[config.mk]
export PLATFORM = asap7
export DESIGN_NAME = stream_broadcaster
export DESIGN_NICKNAME = d
export VERILOG_FILES = /design/src/rtl/stream_pkg.sv /design/src/rtl/stream_slice.sv /design/src/rtl/stream_broadcaster.sv
export SDC_FILE = /design/constraint.sdc
export NUM_CORES = 1
export LEC_CHECK = 0
export BUFFER_PORTS_ARGS = -buffer_cell BUFx2_ASAP7_75t_R
export CAP_MARGIN = 25
export CORE_UTILIZATION = 45
export CORNER = WC
export DETAILED_ROUTE_END_ITERATION = 8
export PLACE_DENSITY = 0.67
export REMOVE_ABC_BUFFERS = 1
export SETUP_SLACK_MARGIN = 15.0
export SYNTH_ARGS = -nofsm -noshare
export SYNTH_HDL_FRONTEND = slang
export SYNTH_SLANG_ARGS = --single-unit
[constraint.sdc]
# times in ps, capacitances in fF
create_clock -name iCLK -period 480 [get_ports iCLK]
set_input_delay 24 -clock iCLK [delete_from_list [all_inputs] [get_ports iCLK]]
set_output_delay 24 -clock iCLK [all_outputs]
set_load 5 [all_outputs]
[src/rtl/stream_pkg.sv]
// Shared definitions for the stream broadcaster: buffering-mode names, slice states
// and the mode-to-buffer-depth helper.
package stream_pkg;

  localparam string BURST_YES = "yes";
  localparam string BURST_NO  = "no";

  typedef enum logic [1:0] {
    SL_EMPTY = 2'd0,
    SL_MAIN  = 2'd1,
    SL_BOTH  = 2'd2
  } sliceState_t;

  // "yes" needs a main register plus a skid register; anything else is one register.
  function automatic int bufDepth(input string mode);
    return (mode == BURST_YES) ? 2 : 1;
  endfunction

endpackage

[src/rtl/stream_slice.sv]
// One branch buffer of the broadcaster: main register driving the output plus an
// optional skid register, with a registered upstream ready flag.
//
// state    | meaning
// ---------+-----------------------------------------------
// SL_EMPTY | nothing buffered, output invalid
// SL_MAIN  | one word in the main register, output valid
// SL_BOTH  | main and skid full, upstream not ready (skid mode only)
module stream_slice
  import stream_pkg::*;
#(
  parameter int    WIDTH = 8,
  parameter string BURST = BURST_YES
) (
  input  logic             iCLK,
  input  logic             iRST,
  input  logic             push,
  output logic             upReady,
  input  logic [WIDTH-1:0] upData,
  output logic             dnValid,
  input  logic             dnReady,
  output logic [WIDTH-1:0] dnData
);

  localparam int DEPTH  = bufDepth(BURST);
  localparam bit SKIDEN = (DEPTH > 1);

  sliceState_t      state;
  sliceState_t      stateNext;
  logic [WIDTH-1:0] mainReg;
  logic [WIDTH-1:0] mainNext;
  logic [WIDTH-1:0] skidReg;
  logic [WIDTH-1:0] skidNext;
  logic             readyReg;
  logic             readyNext;
  logic             accept;
  logic             pop;

  assign dnValid = (state != SL_EMPTY);
  assign dnData  = mainReg;
  assign upReady = readyReg;
  assign accept  = push && readyReg;
  assign pop     = dnValid && dnReady;

  always_ff @(posedge iCLK) begin
    if (iRST) begin
      state    <= SL_EMPTY;
      mainReg  <= '0;
      skidReg  <= '0;
      readyReg <= 1'b0;
    end else begin
      state    <= stateNext;
      mainReg  <= mainNext;
      skidReg  <= skidNext;
      readyReg <= readyNext;
    end
  end

  always_comb begin
    stateNext = state;
    mainNext  = mainReg;
    skidNext  = skidReg;
    unique case (state)
      SL_EMPTY: begin
        if (accept) begin
          stateNext = SL_MAIN;
          mainNext  = upData;
        end
      end
      SL_MAIN: begin
        // Push and pop on the same edge replaces main directly, so no bubble.
        if (accept && pop) begin
          mainNext = upData;
        end else if (accept && SKIDEN) begin
          stateNext = SL_BOTH;
          skidNext  = upData;
        end else if (pop) begin
          stateNext = SL_EMPTY;
        end
      end
      SL_BOTH: begin
        if (pop) begin
          stateNext = SL_MAIN;
          mainNext  = skidReg;
        end
      end
      default: begin
        stateNext = SL_EMPTY;
      end
    endcase
    // Ready is decided from the next state so it is a plain flop, never a path from dnReady.
    readyNext = SKIDEN ? (stateNext != SL_BOTH) : (stateNext == SL_EMPTY);
  end

endmodule

[src/rtl/stream_broadcaster.sv]
// Splits one valid/ready stream into two independently buffered branches.
// Define STREAM_BROADCASTER_PROTOCOL_CHECK_EN to compile in simulation-only input checks.
module stream_broadcaster
  import stream_pkg::*;
#(
  parameter int    WIDTH0 = 8,
  parameter int    WIDTH1 = 8,
  parameter string BURST  = BURST_YES
) (
  input  logic                     iCLK,
  input  logic                     iRST,
  input  logic                     iValid_AM,
  output logic                     oReady_AM,
  input  logic [WIDTH0+WIDTH1-1:0] iData_AM,
  output logic                     oValid_BM0,
  input  logic                     iReady_BM0,
  output logic [WIDTH0-1:0]        oData_BM0,
  output logic                     oValid_BM1,
  input  logic                     iReady_BM1,
  output logic [WIDTH1-1:0]        oData_BM1
);

  logic ready0;
  logic ready1;
  logic accept;

  // Both branches must have room, so a word is never split across two edges.
  assign oReady_AM = ready0 && ready1;
  assign accept    = iValid_AM && oReady_AM;

  stream_slice #(
    .WIDTH(WIDTH0),
    .BURST(BURST)
  ) slice0 (
    .iCLK    (iCLK),
    .iRST    (iRST),
    .push    (accept),
    .upReady (ready0),
    .upData  (iData_AM[WIDTH0-1:0]),
    .dnValid (oValid_BM0),
    .dnReady (iReady_BM0),
    .dnData  (oData_BM0)
  );

  stream_slice #(
    .WIDTH(WIDTH1),
    .BURST(BURST)
  ) slice1 (
    .iCLK    (iCLK),
    .iRST    (iRST),
    .push    (accept),
    .upReady (ready1),
    .upData  (iData_AM[WIDTH0+WIDTH1-1:WIDTH0]),
    .dnValid (oValid_BM1),
    .dnReady (iReady_BM1),
    .dnData  (oData_BM1)
  );

`ifdef STREAM_BROADCASTER_PROTOCOL_CHECK_EN
  logic                     chkPending;
  logic [WIDTH0+WIDTH1-1:0] chkData;

  always_ff @(posedge iCLK) begin
    if (iRST) begin
      chkPending <= 1'b0;
      chkData    <= '0;
    end else begin
      if (chkPending && !iValid_AM)
        $error("stream_broadcaster: iValid_AM dropped before the word was accepted");
      if (chkPending && iValid_AM && (iData_AM != chkData))
        $error("stream_broadcaster: iData_AM changed while stalled");
      if (accept && !(ready0 && ready1))
        $error("stream_broadcaster: push into a full branch");
      chkPending <= iValid_AM && !oReady_AM;
      chkData    <= iData_AM;
    end
  end
`endif

endmodule

# Word-level counts from Yosys, hierarchy flattened
# Cells that the tools add are included.
dict set report word_totals {
  input_bits 21
  wordCells 60
  ff_bits 38
  mem_count 0
  latch_bits 0
  mem_bits_ro 0
  output_inout_bits 19
  mem_bits_rw 0
}
dict set report op_classes {
  order_cmp 0
  reduce_logical 18
  shift 0
  div_mod_pow 0
  n_bitwise 2
  eq_ne 12
  muxes 20
  mul 0
  addsub 0
}
# operator count
set op_table {}
lappend op_table {{two-way mux 8 bit} 6}
lappend op_table {{case mux 8 bit (3 select lines)} 2}
lappend op_table {{two-way mux 2 bit} 10}
lappend op_table {{inequality test 2 x 1 -> 1 bit, second input constant} 6}
lappend op_table {{case mux 2 bit (3 select lines)} 2}
lappend op_table {{logical AND 1 bit} 8}
lappend op_table {{AND reduction 4 bit} 2}
lappend op_table {{AND reduction 3 bit} 2}
lappend op_table {{nonzero test 3 bit} 2}
lappend op_table {{== test 2 x 1 -> 1 bit, second input constant} 2}
lappend op_table {{== test 2 bit, second input constant} 2}
lappend op_table {{zero test 2 bit} 2}
lappend op_table {{inequality test 2 bit, second input constant} 2}
lappend op_table {{nonzero test 2 bit} 2}
lappend op_table {{inverter 1 bit} 2}

# Depth between registers and ports, before layout
dict set report depth {
  word_depth 7
  depth_mapped 8
  ltp_nobuf 5
}

# By module
# Synthesis repeated with hierarchy kept, for this count alone.
dict set report hier_totals {
  hier_cells 242
  hier_area_um2 31.070
}
# module instances area_per_inst_um2 cells_each seq_area_each_um2
set by_module_without_submodules {}
lappend by_module_without_submodules {stream_slice 2 15.440 120 5.540}
lappend by_module_without_submodules {stream_broadcaster 1 0.190 2 0.000}

# Worst setup path after synthesis
# No wires, ideal clock.
dict set report synth_path {
  path_type {register -> register}
  startpoint {reg slice0.readyReg (netlist: slice0.upReady)}
  endpoint {reg slice0.skidReg[7]}
  arrival_time_ps 341.4
  path_slack_ps 111.8
  path_buffers 3
  path_stages_with_launch 8
  period_less_slack_ps 368.2
  setup_time_ps 26.8
  path_cell_list {DFFHQNx1 > OR2x6 > OR5x1 > BUFx6f > BUFx12f > NAND2x1 > OA211x2 > BUFx6f}
}
dict set report synth_between {
  elab_chain_cells 6
}
# item line
set synth_lines {}
lappend synth_lines {{start: declaration} stream_slice.sv:34} ;# logic readyReg;
lappend synth_lines {{start signal: assignment} stream_slice.sv:55} ;# readyReg <= readyNext;
lappend synth_lines {{logical AND 1 bit} stream_broadcaster.sv:28} ;# assign oReady_AM = ready0 && ready1;
lappend synth_lines {{logical AND 1 bit} stream_broadcaster.sv:29} ;# assign accept = iValid_AM && oReady_AM;
lappend synth_lines {{logical AND 1 bit (*)} stream_slice.sv:42} ;# assign accept = push && readyReg;
lappend synth_lines {{logical AND 1 bit} stream_slice.sv:72} ;# if (accept && pop) begin
lappend synth_lines {{inverter 1 bit (no line)} n/a}
lappend synth_lines {{AND reduction 3 bit (no line) (*)} n/a}
lappend synth_lines {{end signal: assignment} stream_slice.sv:54} ;# skidReg <= skidNext;
lappend synth_lines {{end: declaration} stream_slice.sv:32} ;# logic [WIDTH-1:0] skidReg;
# Every way passes the cells marked *; elsewhere a longest branch is shown, timed or not.
# A chain may end at the register's enable or synchronous reset.

# Final worst setup path
dict set report layout_path {
  startpoint {reg slice0.readyReg (netlist: slice0.upReady)}
  endpoint {reg slice1.state[1]}
}
dict set report layout_between {
  elab_chain_cells 6
  elab_cells_between_ends 8
  cone_classes {4 x mux; 4 x reduce/logical}
}
# item line
set layout_lines {}
lappend layout_lines {{logical AND 1 bit (*)} stream_broadcaster.sv:28}
lappend layout_lines {{logical AND 1 bit (*)} stream_broadcaster.sv:29}
lappend layout_lines {{logical AND 1 bit (*)} stream_slice.sv:42}
lappend layout_lines {{two-way mux 2 bit / logical AND 1 bit (equally long branches)} {stream_slice.sv:74, stream_slice.sv:72}}
lappend layout_lines {{two-way mux 2 bit} stream_slice.sv:72}
lappend layout_lines {{case mux 2 bit (3 select lines) (*)} stream_slice.sv:63} ;# unique case (state)
lappend layout_lines {{end signal: assignment} stream_slice.sv:52} ;# state <= stateNext;
lappend layout_lines {{end: declaration} stream_slice.sv:28} ;# sliceState_t state;
# Marks and branches as above.

==> reports/results.tsv <==
stage	metric	value	unit
outcome	status	finished, final reports clean	
synthesis	share of the synthesized area in the top cell type	35.5	%
critical_path	worst setup path start	slice0.upReady$_SDFF_PP0_	
synthesis	Synth top cells by count	DFFHQNx1, INVx1, OA211x2	
floorplan	die width	10.3	um
critical_path	Crit path arrival time	478	ps
clock_tree	Post-CTS Setup Bufs	0	
layout	share of cells above drive strength 1	48.8	%
sta	Worst slew margin	31.8	%
place	Placed Instance Area	32.1	um2
pwr	pwr dens	4340	mW/mm2
sta	clk_skew	9.69	ps
floorplan	number of top-level pins	40	
floorplan	die height	10.3	um
synthesis	Area contributors post-synth	DFFHQNx1, OA211x2, BUFx6f, AO21x1, AOI211x1	
synthesis	Post-Synthesis Cell Area	31.2	um2
layout	design area	34.5	um2
floorplan	core box area	66.9	um2
synthesis	dominant cell type by area after synthesis	DFFHQNx1	
flow_run	max-cap violations	0	
floorplan	Starting Density	46.6	%
min_path	HP Class	in2reg	
synthesis	synthesized instance count	244	
pwr	Tot Pwr	150	uW
clock_tree	clk buf depth	2	
synthesis	post-synth cell types	22	
global_route	largest net degree at the start of global routing	25	
routing	M2 WL	219	um
global_route	number of global-route vias before repair	2038	
critical_path	CP Capture Type	register	
synthesis	XOR/XNOR Fraction of Synth Area	0	%
layout	Fillers	378	
synthesis	top_reg_cell synth	DFFHQNx1	
place	gp weighted congestion	0.510	
synthesis	FF+latch count, synth	38	
layout	nets	307	
sta	Period minus WS final	418	ps
routing	initial DRC count	74	
synthesis	synthesized-area fraction occupied by adder cells	0	%
routing	routed vias/inst	6.08	
critical_path	R2R depth	5	
critical_path	Reg2Reg Capture Point	slice1.state[1]$_SDFF_PP0_	
synthesis	Avg Cell Area, Syn	0.128	um2
synthesis	Seq/Total Area, Yosys	35.5	%
sta	RSZ-0062 raised after global routing	no	
synthesis	post-synthesis simple-gate area fraction	14.8	%
critical_path	CP Data Required Time	540	ps
clock_tree	TritonCTS Buffers	5	
synthesis	compound-gate portion of the synthesized area	30.6	%
floorplan	Die Area	107	um2
sta	Final Setup Violations	0	
clock_tree	clock-pin slew on the worst setup and hold paths	61	ps
place	HPWL Detailed	362	um
clock_tree	hold buffer count at CTS	21	
synthesis	most frequent cell after synthesis	DFFHQNx1	
sta	fin crit share	87.0	%
sta	final setup margin	62.2	ps
routing	Routed M4 length	32	um
pwr	P_leak	460	nW
sta	Slew Limit Fails	0	
layout	# diodes	0	
sta	Tightest Pin Transition	218	ps
pwr	Max VDD drop	1.17	mV
clock_tree	TritonCTS clock tree	done	
routing	Routed WL	524	um
global_route	first-pass GRT wire length	902	um
layout	final core utilization	51.5	%
global_route	grt M4 use	1.53	%
clock_tree	Post-CTS Resized	0	
synthesis	main combinational cell family by area after synthesis	compound AO/OA/AOI/OAI gates	
routing	routed wire length per instance	1.51	um
clock_tree	clock latency on the worst-skew pair	81	ps
global_route	GRT Overall Usage	6.38	%
global_route	GRT M2 Usage	14.4	%
place	Buffers on Ports	39	
sta	setup TNS	0	ps
sta	final hold violation count	0	
routing	drc violations	0	
global_route	M3 Use GR	11.7	%
global_route	most used routing layer	M2	
place	post-place setup slack	67.1	ps
sta	Max Clk Rate	2.39	GHz
floorplan	standard-cell row count	30	
synthesis	asr flop ratio synth	0	%
clock_tree	H-tree Lvls	2	
global_route	gr ovfl total	0	
synthesis	synth warn	1	
critical_path	Max FO, Critical Path	17	
routing	post-route antenna net violation count	0	
critical_path	Crit Path Class	reg2reg	
routing	M3 wire len	235	um
routing	drt first pass iters	3	
critical_path	Reg2Reg Launch Point	slice0.upReady$_SDFF_PP0_	
routing	routed via count	2109	
clock_tree	root buffer selected by CTS	BUFx2	
critical_path	startpoint types	register	
layout	area grow syn2layout	10.6	%
clock_tree	CTS Sinks	38	
critical_path	FF-to-FF setup slack	62	ps
critical_path	crit path to	slice1.state[1]$_SDFF_PP0_	
[cell families after synthesis]
group / count (synthesis)
compound gates: 85
buf+inv: 70
flops: 38
simple gates: 51
[worst min-delay path by stage]
stage	cells past startpoint	slack, ps	start	to
global placement	2	71	iRST	slice1.state[1]$_SDFF_PP0_
finish	3	11	iData_AM[0]	slice0.skidReg[0]$_SDFFE_PP0P_
floorplan	1	19	iRST	slice0.state[1]$_SDFF_PP0_
detailed placement	2	73	iRST	slice1.state[1]$_SDFF_PP0_
CTS	3	7	iData_AM[4]	slice0.skidReg[4]$_SDFFE_PP0P_
global route	3	3	iData_AM[4]	slice0.skidReg[4]$_SDFFE_PP0P_
[cell usage in the layout (no fill, tap or decap), types with 3 or more instances in the layout]
master    count
AO21x1       25
AND3x1        3
AND2x2        6
OA21x2       16
BUFx2        72
OA211x2      32
DFFHQNx1     38
INVx1        36
AOI211x1     10
OR2x2         8
NAND2x1      20
NOR2x1       10
[registers in the layout (all words and copies together), names as in the netlist]
name            count
slice0.dnData       8
slice0.skidReg      8
slice1.dnData       8
slice1.skidReg      8
slice0.state        2
slice1.state        2
slice0.upReady      1
slice1.upReady      1
[per-layer routing]
layer,vias up,part of all wire [%]
M5,0,6.9
M4,34,6.1
M3,97,45
M2,1092,42
M7,-,0
M6,0,0
M1,886,-
[power breakdown]
| group | total, mW | leakage (nW) | switching, mW | internal, mW |
|---|---|---|---|---|
| clock | 0.0478 | 14.3 | 0.0250 | 0.0227 |
| combinational | 0.0243 | 348 | 0.0122 | 0.0117 |
| sequential | 0.0776 | 98.4 | 0.00136 | 0.0761 |
[critical path: stages, from the launching register on]
cell and delay (ps):
DFFHQNx1 90, OR2x6 49, OR5x1 153, OA21x2 62, NOR2x1 16, BUFx2 26
[final cells by class]
type,count,area (um2),area share [%]
Timing Repair Buffer,68,4.97,14.4
Tap cell,60,1.75,5.07
Sequential cell,38,11.1,32.1
Clock buffer,7,0.773,2.24
Multi-Input combinational cell,136,14.2,41.1
Clock inverter,1,0.0729,0.211
Inverter,37,1.68,4.86
[per-stage QoR]
| step | cells | hold slack, ps |
|---|---|---|
| floorplan | 211 | 19.0 |
| CTS | 347 | 6.90 |
| detailed placement | 318 | 73.2 |
| finish | 347 | 10.8 |
| global placement | 318 | 71.2 |
| global route | 347 | 3.40 |
No activity file was read; power rests on OpenSTA's default activity.
